<file path="src/rtl/fifo_wrarb_pkg.sv">
// Shared types and helpers for the fifo_wrarb write-port arbiter.
package fifo_wrarb_pkg;

  typedef enum logic {
    IDLE = 1'b0,
    BUSY = 1'b1
  } state_e;

  // Ceiling log2 for elaboration-time width checks; returns 0 for v <= 1.
  function automatic int unsigned clog2(input int unsigned v);
    int unsigned r;
    r = 0;
    for (int unsigned x = 1; x < v; x = x << 1) r++;
    return r;
  endfunction

endpackage

</file>
<file path="src/rtl/fifo_wrarb_if.sv">
// Requester/FIFO-side bundle of the write-port arbiter.
interface fifo_wrarb_if #(
  parameter int unsigned NREQ = 4,
  parameter int unsigned DATW = 8
);

  logic [NREQ-1:0]      req;
  logic [NREQ-1:0]      rlast;
  logic [NREQ*DATW-1:0] rdat;
  logic [NREQ-1:0]      gnt;
  logic [NREQ-1:0]      ack;
  logic                 wfull;
  logic                 wren;
  logic [DATW-1:0]      wdata;
  logic                 busy;

  // Environment side: requesters plus the FIFO full flag.
  modport master (
    output req, rlast, rdat, wfull,
    input  gnt, ack, wren, wdata, busy
  );

  // Arbiter side.
  modport slave (
    input  req, rlast, rdat, wfull,
    output gnt, ack, wren, wdata, busy
  );

endinterface

</file>
<file path="src/rtl/fifo_wrarb_rr_pick.sv">
// Round-robin pick: first set request searching upward from i_ptr+1, wrapping.
module fifo_wrarb_rr_pick
  import fifo_wrarb_pkg::*;
#(
  parameter int unsigned NREQ = 4,
  parameter int unsigned PW   = clog2(NREQ)
) (
  input  logic [NREQ-1:0] i_req,
  input  logic [PW-1:0]   i_ptr,
  output logic [NREQ-1:0] o_onehot,
  output logic [PW-1:0]   o_idx,
  output logic            o_valid
);

  logic [NREQ-1:0] w_rot;
  logic [PW-1:0]   w_sel;

  function automatic logic [PW-1:0] wrap_idx(input int unsigned a);
    return PW'(a % NREQ);
  endfunction

  // Rotate so ptr+1 lands at bit 0, priority-encode, then un-rotate.
  always_comb begin
    w_rot    = '0;
    w_sel    = '0;
    o_valid  = 1'b0;
    for (int unsigned k = 0; k < NREQ; k++) begin
      w_rot[k] = i_req[wrap_idx(32'(i_ptr) + 32'd1 + k)];
    end
    for (int unsigned k = NREQ; k > 0; k--) begin
      if (w_rot[k-1]) begin
        o_valid = 1'b1;
        w_sel   = PW'(k - 1);
      end
    end
    o_idx    = wrap_idx(32'(i_ptr) + 32'd1 + 32'(w_sel));
    o_onehot = o_valid ? (NREQ'(1) << o_idx) : '0;
  end

endmodule

</file>
<file path="src/rtl/fifo_wrarb.sv">
// Burst-atomic round-robin arbiter sharing one FIFO write port among NREQ requesters.
module fifo_wrarb
  import fifo_wrarb_pkg::*;
#(
  parameter int unsigned NREQ = 4,
  parameter int unsigned DATW = 8,
  parameter int unsigned MAXB = 16,
  parameter int unsigned CNTW = 5
) (
  input  logic          clk,
  input  logic          rst_n,
  fifo_wrarb_if.slave   bus
);

  localparam int unsigned PW = clog2(NREQ);

  if (NREQ < 2) begin : g_bad_nreq
    $error("fifo_wrarb: NREQ must be at least 2");
  end
  if (clog2(MAXB + 1) > CNTW) begin : g_bad_cntw
    $error("fifo_wrarb: CNTW too narrow to count MAXB beats");
  end

  state_e          r_state, w_state;
  logic [NREQ-1:0] r_gnt,   w_gnt;
  logic [PW-1:0]   r_own,   w_own;
  logic [PW-1:0]   r_ptr,   w_ptr;
  logic [CNTW-1:0] r_bcnt,  w_bcnt;

  logic [NREQ-1:0] w_ack;
  logic            w_acc;
  logic            w_last;
  logic            w_cap;
  logic            w_rel;
  logic [CNTW-1:0] w_bcnt_inc;
  logic [NREQ-1:0] w_pick_req;
  logic [PW-1:0]   w_pick_ptr;
  logic [NREQ-1:0] w_onehot;
  logic [PW-1:0]   w_idx;
  logic            w_valid;
  logic [DATW-1:0] w_wdata;

  // Beat acceptance, release detection and arbitration inputs.
  always_comb begin
    w_ack      = r_gnt & bus.req & {NREQ{~bus.wfull}};
    w_acc      = |w_ack;
    w_last     = bus.rlast[r_own];
    w_cap      = (MAXB != 0) && ((32'(r_bcnt) + 32'd1) == MAXB);
    w_rel      = w_acc && (w_last || w_cap);
    w_bcnt_inc = (&r_bcnt) ? r_bcnt : r_bcnt + CNTW'(1);
    w_pick_ptr = (r_state == BUSY) ? r_own : r_ptr;
    w_pick_req = bus.req;
    // A req carrying rlast is the beat just consumed, not a fresh request.
    if (w_rel && w_last) w_pick_req[r_own] = 1'b0;
  end

  fifo_wrarb_rr_pick #(
    .NREQ (NREQ),
    .PW   (PW)
  ) u_pick (
    .i_req    (w_pick_req),
    .i_ptr    (w_pick_ptr),
    .o_onehot (w_onehot),
    .o_idx    (w_idx),
    .o_valid  (w_valid)
  );

  // Next-state logic.
  always_comb begin
    w_state = r_state;
    w_gnt   = r_gnt;
    w_own   = r_own;
    w_ptr   = r_ptr;
    w_bcnt  = r_bcnt;
    case (r_state)
      IDLE: begin
        if (w_valid) begin
          w_state = BUSY;
          w_gnt   = w_onehot;
          w_own   = w_idx;
          w_bcnt  = '0;
        end
      end
      BUSY: begin
        if (w_rel) begin
          w_ptr  = r_own;
          w_bcnt = '0;
          if (w_valid) begin
            w_gnt = w_onehot;
            w_own = w_idx;
          end else begin
            w_state = IDLE;
            w_gnt   = '0;
          end
        end else if (w_acc) begin
          w_bcnt = w_bcnt_inc;
        end
      end
      default: begin
        w_state = IDLE;
        w_gnt   = '0;
      end
    endcase
  end

  always_ff @(posedge clk or negedge rst_n) begin
    if (!rst_n) begin
      r_state <= IDLE;
      r_gnt   <= '0;
      r_own   <= '0;
      r_ptr   <= PW'(NREQ - 1);
      r_bcnt  <= '0;
    end else begin
      r_state <= w_state;
      r_gnt   <= w_gnt;
      r_own   <= w_own;
      r_ptr   <= w_ptr;
      r_bcnt  <= w_bcnt;
    end
  end

  // AND-OR data mux; all-zero when nobody holds the grant.
  always_comb begin
    w_wdata = '0;
    for (int unsigned i = 0; i < NREQ; i++) begin
      w_wdata = w_wdata | (bus.rdat[i*DATW +: DATW] & {DATW{r_gnt[i]}});
    end
  end

  assign bus.gnt   = r_gnt;
  assign bus.ack   = w_ack;
  assign bus.wren  = w_acc;
  assign bus.wdata = w_wdata;
  assign bus.busy  = (r_state == BUSY);

endmodule
</file>
<file path="src/flat_wrapper.sv">
// flat-port wrapper written by rule: the top's interface ports become plain ports
module fifo_wrarb_flat import fifo_wrarb_pkg::*;
#(
  parameter int unsigned NREQ = 4,
  parameter int unsigned DATW = 8,
  parameter int unsigned MAXB = 16,
  parameter int unsigned CNTW = 5
)
  (clk, rst_n, bus_req, bus_rlast, bus_rdat, bus_wfull, bus_gnt, bus_ack, bus_wren, bus_wdata, bus_busy);
  fifo_wrarb_if #(.NREQ(NREQ), .DATW(DATW)) bus_i ();
  input  logic clk;
  input  logic rst_n;
  input wire logic [$bits(bus_i.req)-1:0] bus_req;
  input wire logic [$bits(bus_i.rlast)-1:0] bus_rlast;
  input wire logic [$bits(bus_i.rdat)-1:0] bus_rdat;
  input wire logic [$bits(bus_i.wfull)-1:0] bus_wfull;
  output wire logic [$bits(bus_i.gnt)-1:0] bus_gnt;
  output wire logic [$bits(bus_i.ack)-1:0] bus_ack;
  output wire logic [$bits(bus_i.wren)-1:0] bus_wren;
  output wire logic [$bits(bus_i.wdata)-1:0] bus_wdata;
  output wire logic [$bits(bus_i.busy)-1:0] bus_busy;
  assign bus_i.req = bus_req;
  assign bus_i.rlast = bus_rlast;
  assign bus_i.rdat = bus_rdat;
  assign bus_i.wfull = bus_wfull;
  assign bus_gnt = bus_i.gnt;
  assign bus_ack = bus_i.ack;
  assign bus_wren = bus_i.wren;
  assign bus_wdata = bus_i.wdata;
  assign bus_busy = bus_i.busy;
  fifo_wrarb #(.NREQ(NREQ), .DATW(DATW), .MAXB(MAXB), .CNTW(CNTW)) u_core (.clk(clk), .rst_n(rst_n), .bus(bus_i));
endmodule
</file>
<file path="config.mk">
export PLATFORM = asap7
export DESIGN_NAME = fifo_wrarb_flat
export DESIGN_NICKNAME = d
export VERILOG_FILES = /design/src/rtl/fifo_wrarb_pkg.sv /design/src/rtl/fifo_wrarb_if.sv /design/src/rtl/fifo_wrarb_rr_pick.sv /design/src/rtl/fifo_wrarb.sv /design/src/flat_wrapper.sv
export SDC_FILE = /design/constraint.sdc
export NUM_CORES = 1
export LEC_CHECK = 0
export BUFFER_PORTS_ARGS = -buffer_cell BUFx3_ASAP7_75t_R
export CORE_UTILIZATION = 25
export CORNER = BC
export DETAILED_ROUTE_END_ITERATION = 16
export GPL_TIMING_DRIVEN = 0
export PLACE_DENSITY = 0.47
export RECOVER_POWER = 50
export SYNTH_ARGS = -nofsm -noshare
export SYNTH_HDL_FRONTEND = slang
export SYNTH_SLANG_ARGS = --single-unit
</file>
<file path="constraint.sdc">
# times in ps, capacitances in fF
create_clock -name clk -period 300 [get_ports clk]
set_input_delay 60 -clock clk [delete_from_list [all_inputs] [get_ports clk]]
set_output_delay 60 -clock clk [all_outputs]
set_load 10 [all_outputs]
</file>
---- Yosys cells after proc, flatten, opt, wreduce, memory -nomap -nowiden ----
Cells that the tools add are included.
word-level totals
  output and inout port bits .............. 18
  input bits .............................. 43
  register bits ........................... 14
  logic and storage cells ................. 83
operators by class
  add/sub/neg operators ................... 7
  shifts and indexed selects .............. 1
  eq/ne operators ......................... 5
  reduce and logical (&&, ||, !) cells .... 9
  bitwise gates (word level) .............. 13
  $lt $le $gt $ge ......................... 6
  muxes and demuxes ....................... 37
operator list
  operator                                               number
  bitwise AND 8 bit                                      4
  equality test 32 x 5 -> 1 bit (second input constant)  1
  bitwise OR 8 bit                                       3
  two-way mux 5 bit                                      4
  two-way mux 4 bit                                      4
  < comparator 2 x 3 -> 1 bit (second input constant)    5
  two-way mux 2 bit                                      7
  bitwise AND 4 bit                                      3
  two-way mux 1 bit                                      12
  binary-select mux 1 bit (select 2 bit)                 5
  one-hot mux 5 bit (2 select lines)                     1
  one-hot mux 4 bit (2 select lines)                     1
  adder 5 x 1 -> 6 bit (second input constant)           1
  != test 3 bit (second input constant)                  2
  adder 5 x 1 -> 5 bit (second input constant)           1
  AND reduction 5 bit                                    1
  adder 2 x 1 -> 2 bit (second input constant)           2
  adder 2 bit (second input constant)                    2
  != test 2 bit (second input constant)                  2
  inverter 4 bit                                         1
  one-hot mux 2 bit (2 select lines)                     1
  AND reduction 2 bit                                    2
  OR reduction 4 bit                                     1
  left shift 1 x 2 -> 4 bit (first input constant)       1
  other kinds (8)                                        11

---- Longest topological paths before layout ----
Gate-level depths: netlist of the first run.
  word-level depth ........................ 18
  depth in mapped cells ................... 10
  mapped depth without buffers ............ 8

---- Modules after synthesis ----
From an unflattened synthesis of the first run, not the netlist that was laid out.
second synthesis, totals
  cells, all modules ...................... 149
  area, all modules ....................... 18.998 um^2
by module, submodules not included
  module              cells each  sequential area each (um^2)  area each (um^2)  instances
  fifo_wrarb          115         5.307                        15.353            1
  fifo_wrarb_rr_pick  34          0.000                        3.645             1

---- Worst setup path after synthesis of the first run ----
No wires, ideal clock.
  path type ............................... input to register
  start ................................... input bus_req[1]
  end ..................................... register u_core.r_bcnt[2]
  arrival ................................. 213.4 ps
  data required time ...................... 284.6 ps
  setup slack ............................. 71.2 ps
  stages on the path ...................... 9
  buffers on the path ..................... 2
  setup time .............................. 15.4 ps
  cell sequence ........................... AOI22x1 AO21x2 INVx4 BUFx12f AOI21x1 OR5x1 BUFx6f OA211x2 OAI21x1
on the way
  word-level cells in the longest chain between the ends .. 14
  elaborated cells between the ends (all ways) .. 25
  those cells by class .................... 3 x eq/ne; 15 x mux; 3 x bitwise; 4 x reduce/logical
RTL lines
  what                                     line                      RTL
  start: declaration                       flat_wrapper.sv:13        input wire logic [$bits(bus_i.req)-1:0] bus_req;
  bitwise AND 4 bit * (2 in series)        fifo_wrarb.sv:45          w_ack = r_gnt & bus.req & {NREQ{~bus.wfull}};
  OR reduction 4 bit *                     fifo_wrarb.sv:46          w_acc = |w_ack;
  net bus_wren                             flat_wrapper.sv:19        output wire logic [$bits(bus_i.wren)-1:0] bus_wren;
  logical AND 1 bit                        fifo_wrarb.sv:49          w_rel = w_acc && (w_last || w_cap);
  logical AND 1 bit                        fifo_wrarb.sv:54          if (w_rel && w_last) w_pick_req[r_own] = 1'b0;
  two-way mux 4 bit                        fifo_wrarb.sv:54
  binary-select mux 1 bit (select 2 bit)   fifo_wrarb_rr_pick.sv:28  w_rot[k] = i_req[wrap_idx(32'(i_ptr) + 32'd1 + k)];
  two-way mux 1 bit (not written as such)  fifo_wrarb_rr_pick.sv:28
  two-way mux 1 bit (4 in series)          fifo_wrarb_rr_pick.sv:31  if (w_rot[k-1]) begin
  != test 2 bit (no line)                  --
  AND reduction 3 bit (no line)            --
  end signal: assignment                   fifo_wrarb.sv:118         r_bcnt <= w_bcnt;
  end: declaration                         fifo_wrarb.sv:28          logic [CNTW-1:0] r_bcnt, w_bcnt;
Mark *: on every way through the listed nets, which the timed path passes. The rest lies on a longest branch. The select of a mux whose other input is x is not followed.
A chain may end at the register's enable or synchronous reset.

---- Worst setup path in the final report of the first run ----
  start ................................... register u_core.r_own[1]
  end ..................................... register u_core.r_gnt[2] (netlist: u_core.bus.gnt[2])
on the way
  word-level cells in the longest chain between the ends .. 18
  elaborated cells between the ends (all ways) .. 43
  those cells by class .................... 5 x add/sub; 2 x order compare; 2 x eq/ne; 1 x shift; 26 x mux; 2 x bitwise; 5 x reduce/logical
RTL lines
  what                                                                                               line                      RTL
  start: declaration                                                                                 fifo_wrarb.sv:26          logic [PW-1:0] r_own, w_own;
  start signal: assignment                                                                           fifo_wrarb.sv:116         r_own <= w_own;
  < comparator 2 x 3 -> 1 bit (not written as such) or >= comparator 2 x 1 -> 1 bit (tied branches)  fifo_wrarb.sv:54
  logical AND 1 bit (not written as such)                                                            fifo_wrarb.sv:54
  two-way mux 1 bit (not written as such)                                                            fifo_wrarb.sv:54
  demux 1 bit (select 2 bit)                                                                         fifo_wrarb.sv:54
  inverter 4 bit (no line)                                                                           --
  bitwise AND 4 bit (no line)                                                                        --
  two-way mux 4 bit                                                                                  fifo_wrarb.sv:54
  binary-select mux 1 bit (select 2 bit)                                                             fifo_wrarb_rr_pick.sv:28
  two-way mux 1 bit (not written as such)                                                            fifo_wrarb_rr_pick.sv:28
  two-way mux 2 bit (4 in series)                                                                    fifo_wrarb_rr_pick.sv:31
  adder 2 bit                                                                                        fifo_wrarb_rr_pick.sv:36  o_idx = wrap_idx(32'(i_ptr) + 32'd1 + 32'(w_sel));
  left shift 1 x 2 -> 4 bit                                                                          fifo_wrarb_rr_pick.sv:37  o_onehot = o_valid ? (NREQ'(1) << o_idx) : '0;
  two-way mux 4 bit                                                                                  fifo_wrarb.sv:88          if (w_valid) begin
  two-way mux 4 bit                                                                                  fifo_wrarb.sv:85          if (w_rel) begin
  one-hot mux 4 bit (2 select lines)                                                                 fifo_wrarb.sv:75          case (r_state)
  end signal: assignment                                                                             fifo_wrarb.sv:115         r_gnt <= w_gnt;
  end: declaration                                                                                   fifo_wrarb.sv:25          logic [NREQ-1:0] r_gnt, w_gnt;
Several ways; a longest one is shown, not always the timed one. The select of a mux whose other input is x is not followed.

==> reports/qor.yml, run 1 <==
run_status:
  status: "complete, no violations"
cells_and_area:
  fin_area_sq_um: 26.5
  postLayoutCoreUtil: 0.367
  syn_to_final_growth_pct: 41.1
  nets: 266
  final_cell_count_no_fill: 283
  drive_gt1_frac: 0.425
  diodes: 0
timing:
  totalNegativeSetupSlack_ps: 0
  max_freq_mhz: 4130
  rsz0062_at_grt: "no"
  slew_violations: 0
  fin_crit_sh: 0.806
  worst_pin_slew_ps: 55.4
  setup_viol: 0
  hold_viol: 0
  min_period_ps: 242
  clock_skew_ps: 2.39
  relSlewSlack: 0.827
route:
  drt_iter0_markers: 62
  drc_errors: 0
  firstDrtPassIters: 4
  wl_per_cell_um: 1.85
  ant_nets: 0
  num_vias: 1773
  drt_wl_total_um: 524
  viasPerCell: 6.27
synth:
  seq_area_frac_synth: 0.282
  avgSynthCellArea_sq_um: 0.130
  syn_area_sq_um: 18.8
  synth_comb_area_leader: "compound AO/OA/AOI/OAI gates"
  syn_inst: 145
  synthSimpleGateAreaFrac: 0.185
  synth-xor-area-share: 0
  synth_seq_cells: 14
  yosys-top-cells-count: "15 x INVx1, 14 x DFFASRHQNx1, 10 x AO221x1"
  synth_compound_area_frac: 0.431
  synthAdderAreaFrac: 0
  synth_cell_types: 35
  synth.area.top_cells: "DFFASRHQNx1 28%, AO221x1 7.8%, AO22x1 6.3%, AOI21x1 4.3%, AND3x1 4.2%"
  synth_top_cell_area_share: 0.282
  async_flop_share: 1.00
  synthFlopType: "DFFASRHQNx1"
  yosysMostFrequentCell: "INVx1"
  synth-warning-count: 1
  yosysTopAreaCell: "DFFASRHQNx1"
global_routing:
  grt_pass1_wl_um: 817
  grt-ovfl-total: 0
  grt_usage: 0.0562
  grt_max_degree: 15
  first_global_vias: 1647
worst_setup_path:
  cp-end-kind: "register"
  start_kind: "register"
  path_class: "register to register"
  cp.required_ps: 318
  cp_max_fo: 10
  cp.arrival_ps: 260
clocking:
  cts.sinks: 14
  worst_setup_hold_path_clk_slew_ps: 19
  root_buffer: "BUFx2"
  cts_tree: "done"
  cts_resized: 0
  clock_path_buffers: 2
  cts_setup_buffers: 0
  clk_latency_ps: 31
  numCtsBuffers: 3
  h-tree-depth: 1
  holdBufCountCts: 0
place:
  port-buffer-count: 60
  dp_hpwl_um: 426
  placed_cell_area_sq_um: 26.4
  gp_congestion: 0.509
  post-place-cells: 280
floorplan:
  die_width_um: 10.7
  dieArea_sq_um: 114
  die_h_um: 10.7
  initial_core_util: 0.260
  fp-row-count: 31
  ios: 61
  core_sq_um: 72.3
power:
  power.density_nw_per_um2: 4280
  max-vdd-ir-drop_uv: 1070
  p_leak_uw: 0.0161
run:
  cap_violations: 0
min_path:
  worstHoldPathType: "primary input to asynchronous set/reset pin"
## where the power goes
group          internal (uW)  switching [uW]
Combinational           18.1            13.7
Clock                   13.6            22.5
Sequential              45.5               0
Total                   77.2            36.2
## registers in the layout, indices dropped and copies added (netlist names)
name / cells
u_core.bus.gnt: 4
u_core.r_ptr: 2
u_core.r_bcnt: 5
u_core.bus.busy: 1
u_core.r_own: 2
## worst paths after layout
path	start	to	slack (ps)	depth (start not counted)
worst max-delay path	u_core.r_own[1]	u_core.bus.gnt[2]	58	8
worst min-delay path	rst_n	u_core.r_own[1]	31	1
worst max register to register	u_core.r_own[1]	u_core.bus.gnt[2]	58	8
worst min register to register	u_core.r_bcnt[3]	u_core.r_bcnt[3]	41	1
max in group asynchronous	rst_n	u_core.r_ptr[1]	243	1
min in group clk	u_core.r_bcnt[3]	u_core.r_bcnt[3]	41	1
## cell type report
cell class                      instances  area (sq um)
Sequential cell                        14          5.31
Tap cell                               62          1.81
Multi-Input combinational cell        101          11.6
Tie cell                               14         0.612
Inverter                               21          1.01
Buffer                                  8         0.846
Fill cell                             417          45.8
Timing Repair Buffer                   60          5.16
Clock buffer                            3         0.219
## critical path, stage by stage, from the launching register on
cell and delay (ps):
DFFASRHQNx1 44, BUFx2 27, NAND2x1 14, OA211x2 22, OAI22x1 11, AOI21x1 29, INVx1 35, NAND2x2 22
AO32x1 22
## routing by layer
layer  up-vias  wire length, um  track usage
M5           0               11       0.0143
M6           0                0            0
M2         977              218        0.132
M4          14               60       0.0191
M3          88              234        0.109
M7           -                0            0
M1         694                -            -
## metrics by stage
| stage | total power [uW] | setup WS, ps | hold WS (ps) |
|---|---|---|---|
| 4_1_cts | 114 | 61.8 | 25.6 |
| 2_1_floorplan | 58.6 | 71.2 | 34.2 |
| 3_5_place_dp | 78.8 | 50.4 | 40.9 |
| 5_1_grt | 118 | 45.3 | 30.3 |
| 3_3_place_gp | 78.8 | 50.4 | 40.7 |
| 6_report | 113 | 58.1 | 31.1 |
## cells in the final DEF (no fill, tap or decap), drive strengths merged
cell type  instances
BUF               71
INV               21
DFFASRHQN         14
TIEHI             14
AO21              12
AO221             10
AO22               9
AND3               9
NAND2              9
AOI21              7
OAI21              5
OA21               5
AO32               4
AOI22              3
OR4                3
OA211              3
OR3                3
AND2               3
OAI22              2
AOI211             2
AOI221             2
OR5                2
AND5               2
AND4               2
NOR2               2
OR2                1
OA22               1
## cells by family (layout without fill, tap and decap cells)
kind of cell | Yosys count | count (layout)
buffers and inverters | 29 | 92
and+or+nand+nor | 36 | 36
DFF | 14 | 14
AOI/OAI and AO/OA | 65 | 65
other | 1 | 14
(Power assumes the default switching activity.)
==> run 2: changes to the inputs <==
--- a/config.mk
+++ b/config.mk
@@ -5,12 +5,13 @@
 export SDC_FILE = /design/constraint.sdc
 export NUM_CORES = 1
 export LEC_CHECK = 0
+export ABC_AREA = 1
 export BUFFER_PORTS_ARGS = -buffer_cell BUFx3_ASAP7_75t_R
 export CORE_UTILIZATION = 25
 export CORNER = BC
 export DETAILED_ROUTE_END_ITERATION = 16
 export GPL_TIMING_DRIVEN = 0
-export PLACE_DENSITY = 0.47
+export PLACE_DENSITY = 0.45
 export RECOVER_POWER = 50
 export SYNTH_ARGS = -nofsm -noshare
 export SYNTH_HDL_FRONTEND = slang
==> constraint.sdc (replaced) <==
# times in ps, capacitances in fF
create_clock -name clk -period 230 [get_ports clk]
set_input_delay 46 -clock clk [delete_from_list [all_inputs] [get_ports clk]]
set_output_delay 46 -clock clk [all_outputs]
set_load 10 [all_outputs]
==> run 2 against run 1 <==
The run now ends with negative setup slack unresolved; die area up 35%; clock skew down 0.22 ps; critical path depth up 7; first-iteration DRC count down 11%; combinational power up 120%; count of clock-buffer cells in the layout up 1; hold slack worse by 14 ps; highest routed layer unchanged.
==> reports/qor.yml, run 2 <==
run_status:
  status: "complete, but fails checks"
  violations: "negative setup slack"
synth:
  yosysTopAreaCell: "DFFASRHQNx1"
  synth_seq_cells: 14
  yosys-top-cells-count: "34 x OAI21x1, 28 x NOR2x1, 27 x INVx1"
  yosysMostFrequentCell: "OAI21x1"
  seq_area_frac_synth: 0.196
  synthFlopType: "DFFASRHQNx1"
  synth_cell_types: 25
  syn_area_sq_um: 27.1
  async_flop_share: 1.00
  synth_top_cell_area_share: 0.196
  synth-warning-count: 1
  avgSynthCellArea_sq_um: 0.119
  syn_inst: 228
  synth.area.top_cells: "DFFASRHQNx1 20%, OAI21x1 15%, AOI21x1 9.9%, NOR2x1 9.0%, NAND2x1 8.4%"
place:
  dp_hpwl_um: 541
  gp_congestion: 0.512
  place_ws_ps: -82.2
  port-buffer-count: 60
worst_setup_path:
  cp.required_ps: 249
  path_class: "register to register"
  start_kind: "register"
  reg2reg_from: "u_core.r_own[0]"
  critPathLaunch: "u_core.r_own[0]"
  cp_max_fo: 8
  cp-end-kind: "register"
  cp.arrival_ps: 300
power:
  p_leak_uw: 0.0270
  fin_total_pwr_uw: 196
  max-vdd-ir-drop_uv: 1950
  power.density_nw_per_um2: 4990
clocking:
  h-tree-depth: 1
  root_buffer: "BUFx2"
  cts.sinks: 14
  holdBufCountCts: 0
  cts_tree: "done"
  clock_path_buffers: 2
  clk_latency_ps: 31
  worst_setup_hold_path_clk_slew_ps: 19
  numCtsBuffers: 3
floorplan:
  die_h_um: 12.4
  initial_core_util: 0.255
  fp-row-count: 38
  die_width_um: 12.4
  ios: 61
  core_sq_um: 106
  dieArea_sq_um: 154
timing:
  min_period_ps: 282
  fin_crit_sh: 1.22
  slew_violations: 0
  worst_pin_slew_ps: 49.2
  hold_viol: 0
  timing.final.ws_setup_ps: -51.7
  relSlewSlack: 0.846
  rsz0062_at_grt: "yes"
  max_freq_mhz: 3550
  clock_skew_ps: 2.17
  setup_viol: 12
cells_and_area:
  nets: 378
  final_common_cell: "BUFx3"
  diodes: 0
  postLayoutCoreUtil: 0.370
  top_register: "u_core.r_bcnt"
  mostFrequentLayoutCells: "87 x BUFx3, 34 x OAI21x1, 25 x INVx1, 25 x NOR2x1, 25 x NAND2x1"
  drive_gt1_frac: 0.410
  largest_reg_flops: 5
  syn_to_final_growth_pct: 45.2
route:
  drt_iter0_markers: 55
  firstDrtPassIters: 3
  wl_per_cell_um: 1.58
  drc_errors: 0
  drt_wl_total_um: 648
  ant_nets: 0
  num_vias: 2379
  viasPerCell: 5.80
global_routing:
  grt_usage: 0.0516
  first_global_vias: 2359
  grt_pass1_wl_um: 1040
  grt-ovfl-total: 0
  grt_max_degree: 15
min_path:
  worstHoldPathType: "primary input to asynchronous set/reset pin"
run:
  cap_violations: 0
[run 2: changes by cell type after synthesis, sizes merged, moves of 9 or more]
cell,before,now
AOI21,7,23
INV,21,30
NAND2,9,33
NAND3,0,11
NOR2,2,29
OAI21,5,34
[run 2: area by class of cell]
cell class / count / area (sq um)
plain buffers: 10 / 1.34
clock buffers: 4 / 0.394
fillers: 556 / 67.0
inverters: 30 / 1.44
multi-input cells: 173 / 20.0
flip-flops and latches: 14 / 5.31
well taps: 76 / 2.22
tie cells: 14 / 0.612
repair buffers: 89 / 8.06
[run 2: timing repair]
item / CTS / global route
endpoints found under the hold margin: 0 / 0
pin swaps: 24 / 7
gates resized for setup: 13 / 11
setup endpoints to repair: 12 / 19
setup buffers: 19 / 11
[run 2: worst paths after layout]
check	to	slack [ps]	cells after the start
worst min-delay path	u_core.r_bcnt[2]	17	1
worst max-delay path	u_core.bus.gnt[2]	-52	15
worst min register to register	u_core.r_bcnt[1]	41	1
max in group asynchronous	u_core.r_ptr[0]	187	1
min in group clk	u_core.r_bcnt[1]	41	1
worst max register to register	u_core.bus.gnt[2]	-52	15
[run 2: layer usage]
metal,routed length [um],up-vias,GRT usage,part of all wire
M1,-,966,-,-
M2,254,1266,0.117,0.39
M3,295,102,0.102,0.46
M4,46,45,0.0137,0.071
M5,52,0,0.0193,0.080
M6,0,0,0,0
M7,0,-,0,0
[run 2: through the flow]
step	cell area [sq um]	instances	TNS, ps	hold slack, ps
after CTS	38.2	400	-535	10.8
after detailed placement	35.2	377	-788	40.1
after global routing	39.4	410	-661	15.9
final	39.4	410	-535	17.2
after floorplan	27.8	241	-438	20.2
after global placement	35.2	377	-790	40.4
[run 2: cells by family after synthesis]
family,Yosys count,synth area share
AOI/OAI and AO/OA,85,0.371
xor gates and xnor gates,1,0.00591
other,1,0.00161
DFF,14,0.196
and+or+nand+nor,87,0.330
buffers and inverters,40,0.0957
[run 2: worst max-delay path: stages, from the launching register on]
cell and delay (ps):
DFFASRHQNx1 48, BUFx6f 19, AND2x4 14, OAI21x1 9, NAND2x2 20, BUFx6f 22
NAND3x2 10, AOI21x1 15, OAI21x1 10, NAND2x1 16, NOR2x1 16, NAND3x1 18
NAND2x1 9, NOR2x1 13, OAI21x1 12, OAI21x1 10
[run 2: power by group]
group,total [uW],switching [uW],internal (uW)
clock network,67.6,30.5,37.1
registers,59.3,0,59.3
logic,69.5,36.7,32.7
total,196,67.3,129
==> run 3: changes to the inputs <==
--- a/config.mk
+++ b/config.mk
@@ -7,11 +7,11 @@
 export LEC_CHECK = 0
 export ABC_AREA = 1
 export BUFFER_PORTS_ARGS = -buffer_cell BUFx3_ASAP7_75t_R
-export CORE_UTILIZATION = 25
+export CORE_UTILIZATION = 54
 export CORNER = BC
 export DETAILED_ROUTE_END_ITERATION = 16
 export GPL_TIMING_DRIVEN = 0
-export PLACE_DENSITY = 0.45
+export PLACE_DENSITY = 0.82
 export RECOVER_POWER = 50
 export SYNTH_ARGS = -nofsm -noshare
 export SYNTH_HDL_FRONTEND = slang
==> constraint.sdc (replaced) <==
# times in ps, capacitances in fF
create_clock -name clk -period 260 [get_ports clk]
set_input_delay 52 -clock clk [delete_from_list [all_inputs] [get_ports clk]]
set_output_delay 52 -clock clk [all_outputs]
set_load 10 [all_outputs]
==> run 3 against run 2 <==
Utilization grew 41 points; the run still ends with negative setup slack unresolved; total power shrank 11%; clock power shrank 11%; highest routed layer unchanged; critical endpoint is now u_core.bus.gnt[3]; sequential share of layout area grew 0.86 points.
==> reports/qor.yml, run 3 (synthesis gave the netlist of run 2 again) <==
run_status:
  status: "complete, but fails checks"
  violations: "negative setup slack"
power:
  max-vdd-ir-drop_uv: 1690
  seqPwrFrac: 0.300
  p_int_uw: 115
  p_leak_uw: 0.0248
  power.density_nw_per_um2: 4720
  swShare: 0.343
  clockPowerShare: 0.345
  pwr-share-comb: 0.355
  power_switching_uw: 60.0
place:
  gp_congestion: 0.542
  place_ws_ps: -54.3
  post-place-cells: 351
  port-buffer-count: 60
  dp_hpwl_um: 493
timing:
  fin_crit_sh: 1.09
  rsz0062_at_grt: "yes"
  min_period_ps: 283
  max_freq_mhz: 3540
  setup_viol: 10
  clock_skew_ps: 2.04
  slew_violations: 0
  relSlewSlack: 0.848
  timing.final.ws_setup_ps: -22.6
  hold_viol: 0
  worst_pin_slew_ps: 48.8
cells_and_area:
  nets: 366
  syn_to_final_growth_pct: 36.5
  fillers: 262
  mostFrequentLayoutCells: "71 x BUFx3, 34 x OAI21x1, 26 x NAND2x1, 25 x INVx1, 25 x NOR2x1"
  final_common_cell: "BUFx3"
  final_cell_count_no_fill: 372
  drive_gt1_frac: 0.379
  diodes: 0
  top_register: "u_core.r_bcnt"
  largest_reg_flops: 5
worst_setup_path:
  setup.worst_path.end: "u_core.bus.gnt[3]"
  critical_path.cell_chain: "BUFx6f -> AND2x4 -> OAI21x1 -> NAND2x2 -> BUFx6f -> NAND3x1 -> AOI21x1 -> OAI21x1 -> NAND2x1 -> NOR2x1 -> OAI21x1 -> NAND2x1 -> NOR2x1 -> OAI21x1 -> OAI21x1"
  r2r-end: "u_core.bus.gnt[3]"
  cp-end-kind: "register"
  cp_common_cell: "OAI21x1"
  r2r_cells: 15
  start_kind: "register"
  regToRegSetupSlack_ps: -23
  cp_slowest_stage_delay_ps: 49
  cp_max_fo: 8
  cp.required_ps: 279
  critPathLaunch: "u_core.r_own[0]"
  crit_slowest_cell: "DFFASRHQNx1"
  cp.arrival_ps: 301
  path_class: "register to register"
  reg2reg_from: "u_core.r_own[0]"
route:
  drt_iter0_markers: 27
  drc_errors: 0
  firstDrtPassIters: 2
  wl_per_cell_um: 1.66
  ant_nets: 0
  num_vias: 2390
  drt_wl_total_um: 616
  viasPerCell: 6.42
floorplan:
  die_width_um: 9.09
  core_sq_um: 47.4
  fp-row-count: 25
  die_h_um: 9.09
  initial_core_util: 0.572
  ios: 61
  dieArea_sq_um: 82.6
run:
  cap_violations: 0
clocking:
  cts.sinks: 14
  cts_tree: "done"
  root_buffer: "BUFx2"
  numCtsBuffers: 3
  h-tree-depth: 1
  worst_setup_hold_path_clk_slew_ps: 19
  clock_path_buffers: 2
  clk_latency_ps: 32
global_routing:
  grt_pass1_wl_um: 1010
  grt_usage: 0.0968
  grt_max_degree: 15
  grt-ovfl-total: 0
  first_global_vias: 2283
min_path:
  worstHoldPathType: "primary input to asynchronous set/reset pin"
-- run 3: area by class of cell --
cell class,instances,area (sq um),share of cell area
tap,50,1.46,0.0394
tie,14,0.612,0.0165
clock buffer,4,0.394,0.0106
inverter,30,1.44,0.0390
sequential,14,5.31,0.143
multi-input combinational,173,19.7,0.532
timing repair buffer,77,6.93,0.187
buffer,10,1.20,0.0323
-- run 3: repair_timing --
action                     CTS  global route
setup buffers               17             0
hold buffers                 0             0
setup endpoints to repair   11            12
resized for setup            7             2
pin swaps                   22             8
cloned                       0             0
-- run 3: how the worst min path moves through the flow --
stage / endpoint / slack [ps] / cells past startpoint
final: u_core.bus.busy / 23 / 1
after CTS: u_core.r_bcnt[1] / 17 / 1
after floorplan: u_core.r_ptr[0] / 26 / 0
after global routing: u_core.r_bcnt[4] / 23 / 1
after global placement: u_core.r_bcnt[1] / 40 / 1
after detailed placement: u_core.r_bcnt[1] / 40 / 1
-- run 3: worst max-delay path: cells and delay by family (launching register included) --
kind,cells,cell delay (ps)
simple gates,7,103
compound gates,6,72
flops,1,49
buf+inv,2,40
-- run 3: power groups by stage --
stage / combinational [uW] / sequential [uW] / clock (uW)
final: 62.0 / 52.5 / 60.2
after global routing: 64.6 / 52.4 / 62.6
after CTS: 61.0 / 52.4 / 61.0
after detailed placement: 55.6 / 54.1 / 0
after global placement: 55.1 / 54.1 / 0
after floorplan: 30.5 / 54.1 / 0
-- run 3: metrics by stage --
| stage | TNS [ps] | hold WS [ps] | util | cell area (sq um) | power [uW] |
|---|---|---|---|---|---|
| 6_report | -183 | 22.9 | 0.781 | 37.0 | 175 |
| 5_1_grt | -294 | 22.9 | 0.781 | 37.0 | 180 |
| 4_1_cts | -161 | 17.2 | 0.776 | 36.8 | 174 |
| 3_5_place_dp | -454 | 40.3 | 0.728 | 34.5 | 110 |
| 3_3_place_gp | -439 | 40.0 | 0.728 | 34.5 | 109 |
| 2_1_floorplan | -110 | 26.2 | - | 27.8 | 84.6 |
-- run 3: routing by layer --
layer	routed length [um]	part of all wire	vias up	global-route usage
M3	295	0.48	144	0.205
M1	-	-	943	-
M5	39	0.063	0	0.0271
M7	0	0	-	0
M2	213	0.35	1255	0.210
M4	67	0.11	48	0.0253
M6	0	0	0	0
